**src/rtl/tree_root_driver.sv**
```systemverilog
// tree_root_driver: launches the root node of an evaluation tree through the
// ST/RD start-ready handshake and returns its result. A per-request watchdog
// abandons nodes that never acknowledge or never finish.
module tree_root_driver #(
  parameter int W       = 16,
  parameter int TIMEOUT = 255
) (
  input  logic         CLK,
  input  logic         RST,
  input  logic         REQ,
  input  logic [W-1:0] ARG0,
  input  logic [W-1:0] ARG1,
  output logic         BUSY,
  output logic         DONE,
  output logic         ERR,
  output logic [W-1:0] RESULT,
  output logic         ST,
  output logic [W-1:0] IN0,
  output logic [W-1:0] IN1,
  input  logic         RD,
  input  logic [W-1:0] RES
);

  typedef enum logic [1:0] {
    IDLE   = 2'd0,
    ARM    = 2'd1,
    LAUNCH = 2'd2,
    WAIT   = 2'd3
  } state_t;

  localparam logic [15:0] TIMEOUT_C = 16'(TIMEOUT);

  state_t         state_q, state_d;
  logic           st_q, st_d;
  logic           busy_q, busy_d;
  logic           done_q, done_d;
  logic           err_q, err_d;
  logic [W-1:0]   in0_q, in0_d;
  logic [W-1:0]   in1_q, in1_d;
  logic [W-1:0]   result_q, result_d;
  logic [15:0]    wd_q, wd_d;
  logic [15:0]    wd_inc;
  logic           expired;
  logic           complete;

  // State and output registers; RST returns everything to the idle values.
  always_ff @(posedge CLK) begin
    if (RST) begin
      state_q  <= IDLE;
      st_q     <= 1'b0;
      busy_q   <= 1'b0;
      done_q   <= 1'b0;
      err_q    <= 1'b0;
      in0_q    <= '0;
      in1_q    <= '0;
      result_q <= '0;
      wd_q     <= '0;
    end else begin
      state_q  <= state_d;
      st_q     <= st_d;
      busy_q   <= busy_d;
      done_q   <= done_d;
      err_q    <= err_d;
      in0_q    <= in0_d;
      in1_q    <= in1_d;
      result_q <= result_d;
      wd_q     <= wd_d;
    end
  end

  // Next-state logic; the watchdog counts the current cycle, so expiry lands
  // exactly TIMEOUT cycles after acceptance, and a completion in that same
  // cycle takes priority over the timeout.
  always_comb begin
    state_d  = state_q;
    st_d     = st_q;
    busy_d   = busy_q;
    done_d   = 1'b0;
    err_d    = err_q;
    in0_d    = in0_q;
    in1_d    = in1_q;
    result_d = result_q;
    wd_d     = wd_q;
    wd_inc   = wd_q + 16'd1;
    expired  = (wd_inc == TIMEOUT_C);
    complete = (state_q == WAIT) && RD;

    case (state_q)
      IDLE: begin
        st_d = 1'b0;
        if (REQ) begin
          in0_d   = ARG0;
          in1_d   = ARG1;
          err_d   = 1'b0;
          wd_d    = '0;
          busy_d  = 1'b1;
          state_d = ARM;
        end
      end
      ARM: begin
        wd_d = wd_inc;
        if (RD) begin
          st_d    = 1'b1;
          state_d = LAUNCH;
        end
      end
      LAUNCH: begin
        wd_d = wd_inc;
        if (!RD) begin
          st_d    = 1'b0;
          state_d = WAIT;
        end
      end
      WAIT: begin
        wd_d = wd_inc;
        if (RD) begin
          result_d = RES;
          done_d   = 1'b1;
          busy_d   = 1'b0;
          state_d  = IDLE;
        end
      end
      default: state_d = IDLE;
    endcase

    if ((state_q != IDLE) && !complete && expired) begin
      err_d   = 1'b1;
      done_d  = 1'b1;
      st_d    = 1'b0;
      busy_d  = 1'b0;
      state_d = IDLE;
    end
  end

  assign BUSY   = busy_q;
  assign DONE   = done_q;
  assign ERR    = err_q;
  assign RESULT = result_q;
  assign ST     = st_q;
  assign IN0    = in0_q;
  assign IN1    = in1_q;

endmodule

```
**config.mk**
```make
export PLATFORM = asap7
export DESIGN_NAME = tree_root_driver
export DESIGN_NICKNAME = d
export VERILOG_FILES = /design/src/rtl/tree_root_driver.sv
export SDC_FILE = /design/constraint.sdc
export NUM_CORES = 1
export LEC_CHECK = 0
export BUFFER_PORTS_ARGS = -buffer_cell BUFx4_ASAP7_75t_R
export CORE_MARGIN = 1.5
export CORE_UTILIZATION = 38
export CORNER = TC
export DETAILED_ROUTE_END_ITERATION = 8
export MAX_ROUTING_LAYER = M5
export PLACE_DENSITY = 0.62
export SYNTH_ARGS = -nofsm -noshare
export SYNTH_HDL_FRONTEND = slang
export SYNTH_SLANG_ARGS = --single-unit
```
**constraint.sdc**
```tcl
# times in ps, capacitances in fF
create_clock -name CLK -period 610 [get_ports CLK]
set_input_delay 91.5 -clock CLK [delete_from_list [all_inputs] [get_ports CLK]]
set_output_delay 91.5 -clock CLK [all_outputs]
set_load 5 [all_outputs]
```
==> results of run 1 <==
==> layer usage <==
layer / vias up / track usage / wire length [um]
M7: - / - / 0
M6: 0 / - / 0
M5: 0 / 0.0361 / 80
M4: 75 / 0.0177 / 68
M3: 186 / 0.109 / 442
M2: 1795 / 0.153 / 436
M1: 1385 / - / -
==> final timing paths <==
check | from | end | slack [ps] | cells past startpoint
worst max-delay path | state_q[1]$_SDFFE_PP0P_ | wd_q[3]$_SDFFE_PP0P_ | 213 | 4
worst min-delay path | RD | state_q[0]$_SDFFE_PP0P_ | 50 | 2
worst max register to register | state_q[1]$_SDFFE_PP0P_ | wd_q[3]$_SDFFE_PP0P_ | 213 | 4
worst min register to register | ST$_SDFFE_PP0P_ | ST$_SDFFE_PP0P_ | 69 | 2
==> area by class of cell <==
class,count,area [sq um],area share
Multi-Input combinational cell,196,20.1,0.345
Clock inverter,1,0.0729,0.00125
Clock buffer,15,1.94,0.0332
Sequential cell,70,20.4,0.350
Timing Repair Buffer,104,10.6,0.182
Inverter,66,2.89,0.0495
Tap cell,80,2.33,0.0400
==> worst max-delay path, delay by kind of cell, from the launching register on <==
kind            cells  cell delay [ps]
flops               1               71
compound gates      1               45
simple gates        3              244
==> state kept, by name, indices dropped and copies added, names as in the netlist <==
register / cells
IN0: 16
IN1: 16
RESULT: 16
wd_q: 16
state_q: 2
BUSY: 1
DONE: 1
ERR: 1
ST: 1
==> Yosys cell counts, types with 5 or more instances <==
master    count
NAND2x1       7
AOI21x1       9
BUFx2        21
OR4x1         6
OR2x2        20
OA21x2       11
AND3x1        5
DFFHQNx1     70
OR3x1        18
AO21x1       40
NOR2x1        9
OA211x2      51
INVx1        66
==> cells by family after synthesis <==
group	count (synthesis)	share of synthesized area
AOI/OAI and AO/OA	120	0.284
xor gates and xnor gates	4	0.0145
buffers and inverters	90	0.106
DFF	70	0.450
and+or+nand+nor	72	0.145
==> where the power goes <==
part	total (W)	internal (W)	switching, W
clock network	0.000107	0.0000593	0.0000474
logic	0.0000781	0.0000380	0.0000400
registers	0.000151	0.000147	0.00000336
total	0.000335	0.000245	0.0000908
==> stage by stage <==
step	hold WS (ps)	utilization	power [W]	cell area, sq um
after floorplan	64.6	-	0.000210	45.3
after global placement	67.8	0.478	0.000234	56.3
after detailed placement	68.5	0.478	0.000235	56.3
after CTS	48.6	0.495	0.000338	58.3
after global routing	48.7	0.495	0.000346	58.3
final	50.0	0.495	0.000335	58.3
==> key figures, run 1 <==
Status
  – Outcome: completed

CTS
  – Worst skew pair latency: just over 60 ps
  – CTS tree: done
  – Post CTS Setup Buffer Count: 0
  – Clock Sinks: 70
  – Post-cts sizing count: 0
  – CTS Hold Bufs: 0
  – Num CTS Buffers: 9
  – Max Root-Sink Buffers: 2
  – CTS clk-pin slew, worst paths: around 22 ps
  – H-tree levels: 3
  – CTS Root Cell: BUFx4

Floorplanning
  – Core Box Area: 118 sq um
  – Initial Util: 0.385
  – Num ports: about 100
  – Num rows: 40
  – Die H: 13.9 um
  – DIE AREA: approximately 190 sq um
  – Die Width: ~14 um

Timing
  – Worst Skew: 3.95 ps
  – RSZ-0062 raised after global routing: no
  – F_max: 2520 MHz
  – Setup total negative slack: 0 ps
  – Fin. max-slew vios: 0
  – Crit path time final: 397 ps
  – Setup WS post-layout: 213 ps
  – Crit share post-route: 0.650
  – # setup viols final: 0
  – Rel. slew slack: 0.267
  – Tightest Pin Transition: roughly 230 ps
  – Hold Vio Cnt, Final: 0

Drt
  – Via Count: around 3400
  – Final wirelength: 1.03 mm
  – Routed Antenna Nets: 0
  – Iteration-0 DRC Markers: 83
  – WL/cell: ~1.9 um
  – DRC violations left: 0
  – Vias per inst: around 6.5
  – TritonRoute pass-1 iters: 3

Yosys
  – Syn nets: approximately 410
  – FFs w/ async S/R, synth: 0
  – Number of synthesized register bits: 70
  – Mapped Cells: 356
  – Top_reg_cell synth: DFFHQNx1
  – Syn avg cell area: between 0.1 and 0.15 sq um
  – Yosys top cell area share: 0.450
  – Post-synth top area cell: DFFHQNx1
  – Distinct cells, synth: 29
  – Synth top area cells: DFFHQNx1, OA211x2, AO21x1
  – Yosys warnings: 1
  – Cell area after synthesis: 45.3 sq um
  – Seq/Total Area, Yosys: 0.450

Hold path
  – Min-Delay Path Class: in -> reg

GRT
  – Pin count of the biggest net entering global routing: 45
  – Vias in the first global route: 3221
  – GRT overflow: 0
  – Total GRT Usage: 0.0830
  – Global-route wire length before repair: between 1.5 and 2 mm

Layout
  – Syn-to-layout area delta: 28.8%
  – Fraction of layout cells with a size suffix above 1: 0.462
  – Most common cell after layout, fill and taps aside: BUFx4
  – N_diodes: 0
  – Most frequent cells in the layout: BUFx4, DFFHQNx1, INVx1
  – Final std cells w/o fill: around 530
  – Filler Cells Inserted: around 610
  – NumNets Final: ~500

Power
  – Peak supply drop: around 2500 uV
  – PwrDens: around 5700 nW/um^2
  – Pleak: 57.2 nW

Placed design
  – Placer congestion estimate: 0.541
  – Placed insts: roughly 520
  – DP Wirelength: approximately 740 um
  – Port bufs: slightly above 100
  – Worst slack at placement: between 200 and 250 ps

Setup path
  – Crit path kind: reg -> reg
  – Slowest CP cell: NAND2x1
  – CP Data Required Time: 659 ps
  – Cell Chain, Critical Path: AND2x2 -> NAND2x1 -> AO22x1 -> AND3x1
  – Max FO, Critical Path: between 40 and 50
  – Worst setup EP type: flop
  – Worst setup SP type: flop
  – CP max stage delay: 147 ps
  – CP arrival: ~450 ps

Job
  – Max Cap Viol: 0
No activity file was read; power rests on OpenSTA's default activity.
==> run 2: changes to the inputs <==
==> constraint.sdc (replaced) <==
# times in ps, capacitances in fF
create_clock -name CLK -period 410 [get_ports CLK]
set_input_delay 61.5 -clock CLK [delete_from_list [all_inputs] [get_ports CLK]]
set_output_delay 61.5 -clock CLK [all_outputs]
set_load 5 [all_outputs]
==> run 2 against run 1 <==
Net effect:
- flip-flop and latch count unchanged
- combinational power up 51%
- register-to-register slack worse by 150 ps
- via count up 1.5%
- hold slack worse by 29 ps
- cell count up 0.38%
- sequential share of layout area up 0.15 points
- clock skew up 0.44 ps
- core utilization down 0.21 points
- critical path type unchanged
- critical path depth up 2
- first-iteration DRC count up 3.6%
- largest power group unchanged
==> key figures, run 2 (synthesis results as in run 1) <==
Drt
  – WL/cell: 1.94 um (was 1.93 um)
  – WL M4: 81 um (was 68 um)
  – Routed Antenna Nets: 0 (unchanged)
  – TritonRoute pass-1 iters: 3 (unchanged)
  – Vias per inst: 6.54 (was 6.47)
  – Via Count: 3491 (was 3441)
  – M3 wire length: 431 um (was 442 um)
  – Final wirelength: 1.03 mm (about the same)
  – DRC violations left: 0 (unchanged)
  – M2 Wirelength: 444 um (was 436 um)
  – Iteration-0 DRC Markers: 86 (was 83)

Floorplanning
  – Num ports: 104 (unchanged)
  – Num rows: 40 (unchanged)
  – Core Box Area: 118 sq um (unchanged)
  – Initial Util: 0.385 (unchanged)
  – Die Width: 13.9 um (unchanged)
  – Die H: 13.9 um (unchanged)
  – DIE AREA: 194 sq um (unchanged)

Timing
  – RSZ-0062 raised after global routing: no (unchanged)
  – F_max: 2850 MHz (was 2520 MHz)
  – Rel. slew slack: 0.616 (was 0.267)
  – Hold Vio Cnt, Final: 0 (unchanged)
  – Crit path time final: 351 ps (was 397 ps)
  – Crit share post-route: 0.856 (was 0.650)
  – Worst Skew: 4.39 ps (was 3.95 ps)
  – Fin. max-slew vios: 0 (unchanged)
  – # setup viols final: 0 (unchanged)
  – Setup total negative slack: 0 ps (unchanged)
  – Tightest Pin Transition: 123 ps (was 234 ps)

CTS
  – CTS clk-pin slew, worst paths: 23 ps (was 22 ps)
  – H-tree levels: 3 (unchanged)
  – Post CTS Setup Buffer Count: 0 (unchanged)
  – Post-cts sizing count: 0 (unchanged)
  – Clock Sinks: 70 (unchanged)
  – Max Root-Sink Buffers: 2 (unchanged)
  – CTS Hold Bufs: 0 (unchanged)
  – CTS tree: done (unchanged)
  – CTS Root Cell: BUFx4 (unchanged)
  – Worst skew pair latency: 63 ps (was 61 ps)
  – Num CTS Buffers: 9 (unchanged)

Placed design
  – DP Wirelength: 731 um (was 740 um)
  – Placer congestion estimate: 0.518 (was 0.541)
  – Port bufs: 103 (unchanged)

Layout
  – Fraction of layout cells with a size suffix above 1: 0.465 (was 0.462)
  – Most frequent cells in the layout: BUFx4, DFFHQNx1, INVx1 (unchanged)
  – NumNets Final: 503 (was 499)
  – Most common cell after layout, fill and taps aside: BUFx4 (unchanged)
  – Fin util: 0.493 (was 0.495)
  – Syn-to-layout area delta: 28.2% (was 28.8%)
  – N_diodes: 0 (unchanged)

GRT
  – GRT overflow: 0 (unchanged)
  – Pin count of the biggest net entering global routing: 56 (was 45)
  – Total GRT Usage: 0.0849 (was 0.0830)
  – Vias in the first global route: 3237 (was 3221)
  – Global-route wire length before repair: 1.62 mm (was 1.61 mm)

Setup path
  – Worst setup SP type: flop (unchanged)
  – Max FO, Critical Path: 10 (was 44)
  – CP Data Required Time: 460 ps (was 659 ps)
  – CP arrival: 401 ps (was 445 ps)
  – Worst setup EP type: flop (unchanged)
  – Crit path kind: reg -> reg (unchanged)

Power
  – Peak supply drop: 3690 uV (was 2510 uV)
  – PwrDens: 8040 nW/um^2 (was 5750 nW/um^2)
  – Pleak: 56.9 nW (was 57.2 nW)

Hold path
  – Min-Delay Path Class: in -> reg (unchanged)

Job
  – Max Cap Viol: 0 (unchanged)

Status
  – Outcome: completed (unchanged)
-- run 2: changes by cell type in the layout (fill, tap and decap cells not counted) --
cell    previous run  this run
BUFx4f             2         0
BUFx2              2         3
BUFx24             1         0
BUFx3              1         5
-- run 2: per-layer routing --
layer	global-route usage	part of all wire	vias up
M7	-	0	-
M6	-	0	0
M5	0.0367	0.074	0
M4	0.0236	0.078	79
M3	0.109	0.42	190
M2	0.154	0.43	1831
M1	-	-	1391
-- run 2: path summary, 6_finish.rpt --
kind	start	endpoint	slack, ps	depth (start not counted)
worst min-delay path	RD	state_q[0]$_SDFFE_PP0P_	21	2
worst max-delay path	wd_q[4]$_SDFFE_PP0P_	ERR$_SDFFE_PP0P_	59	6
worst min register to register	ST$_SDFFE_PP0P_	ST$_SDFFE_PP0P_	66	2
worst max register to register	wd_q[4]$_SDFFE_PP0P_	ERR$_SDFFE_PP0P_	59	6
-- run 2: critical path, stage by stage (launching register included) --
cell,delay [ps]
DFFHQNx1,77
OR4x1,53
OR4x1,69
OR4x1,54
XNOR2x1,23
AND3x1,33
OA211x2,28
-- run 2: per-stage QoR --
step / worst slack (ps) / instance area (sq um) / total power [W] / hold WS, ps / instances
6_report: 59.1 / 58.1 / 0.000467 / 21.4 / 534
5_1_grt: 52.6 / 58.1 / 0.000483 / 17.5 / 534
4_1_cts: 61.2 / 58.1 / 0.000472 / 19.6 / 534
3_5_place_dp: 60.8 / 56.7 / 0.000351 / 66.3 / 520
3_3_place_gp: 62.8 / 56.7 / 0.000351 / 66.3 / 520
2_1_floorplan: 87.2 / 45.3 / 0.000313 / 64.6 / 356
-- run 2: report_power, final --
| part | switching [W] | internal (W) |
|---|---|---|
| Clock | 0.0000671 | 0.0000577 |
| Sequential | 0.00000502 | 0.000219 |
| Combinational | 0.0000601 | 0.0000575 |
-- run 2: cell type report --
cell class | count | area, sq um
Fill cell | 648 | 59.7
Timing Repair Buffer | 108 | 10.9
Clock buffer | 13 | 1.34
Multi-Input combinational cell | 196 | 20.1
Tap cell | 80 | 2.33
Inverter | 66 | 2.89
Sequential cell | 70 | 20.4
Clock inverter | 1 | 0.0729
==> run 3: changes to the inputs <==
--- a/config.mk
+++ b/config.mk
@@ -7,11 +7,11 @@
 export LEC_CHECK = 0
 export BUFFER_PORTS_ARGS = -buffer_cell BUFx4_ASAP7_75t_R
 export CORE_MARGIN = 1.5
-export CORE_UTILIZATION = 38
+export CORE_UTILIZATION = 46
 export CORNER = TC
 export DETAILED_ROUTE_END_ITERATION = 8
 export MAX_ROUTING_LAYER = M5
-export PLACE_DENSITY = 0.62
+export PLACE_DENSITY = 0.72
 export SYNTH_ARGS = -nofsm -noshare
 export SYNTH_HDL_FRONTEND = slang
 export SYNTH_SLANG_ARGS = --single-unit
==> run 3 against run 2 <==
Net effect:
- flip-flop and latch count is the same
- critical path type unchanged
- sequential share of layout area shrank 0.27 points
- first-iteration DRC count grew 19%
- wire length shrank 4.8%
- register-to-register slack lost 4 ps
- non-clock buffer count is the same
- global-route usage grew 0.74 points
- largest cell class unchanged
==> key figures, run 3 (synthesis results as in run 1) <==
Status
  – Outcome: completed (unchanged)

Hold path
  – Hold Path End: state_q[0]$_SDFFE_PP0P_ (unchanged)
  – Hold path cells: 2 (unchanged)
  – HP Start: RD (unchanged)
  – Min-Delay Path Class: in -> reg (unchanged)

Setup path
  – Worst setup SP type: flop (unchanged)
  – Reg2reg setup slack: 55 ps (was 59 ps)
  – Worst setup EP type: flop (unchanged)
  – CP arrival: 405 ps (was 401 ps)
  – R2r endpoint: ERR$_SDFFE_PP0P_ (unchanged)
  – R2R depth: 6 (unchanged)
  – Max FO, Critical Path: 10 (unchanged)
  – Worst reg2reg startpoint: wd_q[4]$_SDFFE_PP0P_ (unchanged)
  – CP Data Required Time: 460 ps (about the same)
  – Crit path kind: reg -> reg (unchanged)

CTS
  – CTS tree: done (unchanged)
  – CTS Hold Bufs: 0 (unchanged)
  – H-tree levels: 3 (unchanged)
  – Worst skew pair latency: 63 ps (about the same)
  – Max Root-Sink Buffers: 2 (unchanged)
  – Post CTS Setup Buffer Count: 0 (unchanged)
  – CTS Root Cell: BUFx2 (was BUFx4)
  – CTS clk-pin slew, worst paths: 35 ps (was 23 ps)
  – Clock Sinks: 70 (unchanged)
  – Num CTS Buffers: 9 (unchanged)
  – Post-cts sizing count: 0 (unchanged)

Drt
  – M2 Wirelength: 429 um (was 444 um)
  – TritonRoute pass-1 iters: 3 (unchanged)
  – DRC violations left: 0 (unchanged)
  – WL M4: 79 um (was 81 um)
  – Final wirelength: 984 um (was 1.03 mm)
  – Routed Antenna Nets: 0 (unchanged)
  – Via Count: 3402 (was 3491)
  – WL/cell: 1.86 um (was 1.94 um)
  – M3 wire length: 417 um (was 431 um)
  – Iteration-0 DRC Markers: 102 (was 86)
  – Vias per inst: 6.44 (was 6.54)

Floorplanning
  – DIE AREA: 167 sq um (was 194 sq um)
  – Die H: 12.9 um (was 13.9 um)
  – Num rows: 36 (was 40)
  – Core Box Area: 96.1 sq um (was 118 sq um)
  – Num ports: 104 (unchanged)
  – Die Width: 12.9 um (was 13.9 um)
  – Initial Util: 0.472 (was 0.385)

GRT
  – Vias in the first global route: 3156 (was 3237)
  – Global-route wire length before repair: 1.54 mm (was 1.62 mm)
  – GRT overflow: 0 (unchanged)
  – Total GRT Usage: 0.0923 (was 0.0849)
  – Pin count of the biggest net entering global routing: 56 (unchanged)

Power
  – PwrDens: 8620 nW/um^2 (was 8040 nW/um^2)
  – Peak supply drop: 3010 uV (was 3690 uV)
  – Pleak: 58.0 nW (was 56.9 nW)
  – Power Total: 0.000505 W (was 0.000467 W)

Timing
  – Rel. slew slack: 0.590 (was 0.616)
  – # setup viols final: 0 (unchanged)
  – Tightest Pin Transition: 131 ps (was 123 ps)
  – Hold Vio Cnt, Final: 0 (unchanged)
  – Fin. max-slew vios: 0 (unchanged)
  – RSZ-0062 raised after global routing: no (unchanged)
  – Crit share post-route: 0.865 (was 0.856)
  – Crit path time final: 355 ps (was 351 ps)
  – Setup total negative slack: 0 ps (unchanged)
  – Final worst hold slack: 17.3 ps (was 21.4 ps)
  – Worst Skew: 6.07 ps (was 4.39 ps)
  – Setup WS post-layout: 55.3 ps (was 59.1 ps)
  – F_max: 2820 MHz (was 2850 MHz)

Layout
  – Syn-to-layout area delta: 29.2% (was 28.2%)
  – Most common cell after layout, fill and taps aside: BUFx4 (unchanged)
  – Multi-input gate area: 20.1 sq um (unchanged)
  – Most frequent cells in the layout: BUFx4, DFFHQNx1, INVx1 (unchanged)
  – Final std cells w/o fill: 528 (was 534)
  – Reg area: 20.4 sq um (unchanged)
  – Filler Cells Inserted: 515 (was 648)
  – N_diodes: 0 (unchanged)
  – Fraction of layout cells with a size suffix above 1: 0.467 (was 0.465)
  – NumNets Final: 503 (unchanged)

Placed design
  – Worst slack at placement: 58.9 ps (was 60.8 ps)
  – DP Wirelength: 698 um (was 731 um)
  – Placer congestion estimate: 0.544 (was 0.518)
  – Placed insts: 512 (was 520)
  – Port bufs: 103 (unchanged)

Job
  – Max Cap Viol: 0 (unchanged)
run 3: cell count changes in the layout (fill, tap and decap cells not counted):
cell / previous run / this run
BUFx4: 112 / 103
BUFx2: 3 / 10
BUFx24: 0 / 2
BUFx4f: 0 / 1
INVx5: 0 / 1
run 3: routing by layer:
metal	track usage	share of wire	vias to the layer above
M5	0.0315	0.058	0
M1	-	-	1394
M7	-	0	-
M3	0.119	0.42	189
M2	0.177	0.44	1754
M6	-	0	0
M4	0.0232	0.080	65
run 3: power breakdown:
part	internal [W]	switching (W)	leakage, nW
Combinational	0.0000576	0.0000598	39.6
Clock	0.0000896	0.0000742	2.76
Sequential	0.000219	0.00000501	15.6
run 3: worst max-delay path by stage:
stage | from | to | slack, ps | cells past startpoint
floorplan | wd_q[4]$_SDFFE_PP0P_ | ERR$_SDFFE_PP0P_ | 87 | 8
global placement | wd_q[4]$_SDFFE_PP0P_ | ERR$_SDFFE_PP0P_ | 65 | 6
detailed placement | wd_q[4]$_SDFFE_PP0P_ | ERR$_SDFFE_PP0P_ | 59 | 6
CTS | wd_q[4]$_SDFFE_PP0P_ | ERR$_SDFFE_PP0P_ | 57 | 6
global route | wd_q[4]$_SDFFE_PP0P_ | ERR$_SDFFE_PP0P_ | 45 | 6
finish | wd_q[4]$_SDFFE_PP0P_ | ERR$_SDFFE_PP0P_ | 55 | 6
run 3: worst max-delay path: stages (launching register included):
cell      delay, ps
DFFHQNx1         81
OR4x1            53
OR4x1            70
OR4x1            54
XNOR2x1          23
AND3x1           33
OA211x2          28
run 3: area by class of cell:
class	count	share of cell area
flip-flops and latches	70	0.349
clock inverters	2	0.00299
well taps	72	0.0359
repair buffers	108	0.187
multi-input cells	196	0.343
clock buffers	14	0.0329
inverters	66	0.0493
run 3: stage by stage:
stage               cell area, sq um  utilization
floorplan                       45.3            -
global placement                56.5        0.588
detailed placement              56.5        0.588
CTS                             58.6        0.610
global route                    58.6        0.610
finish                          58.6        0.610
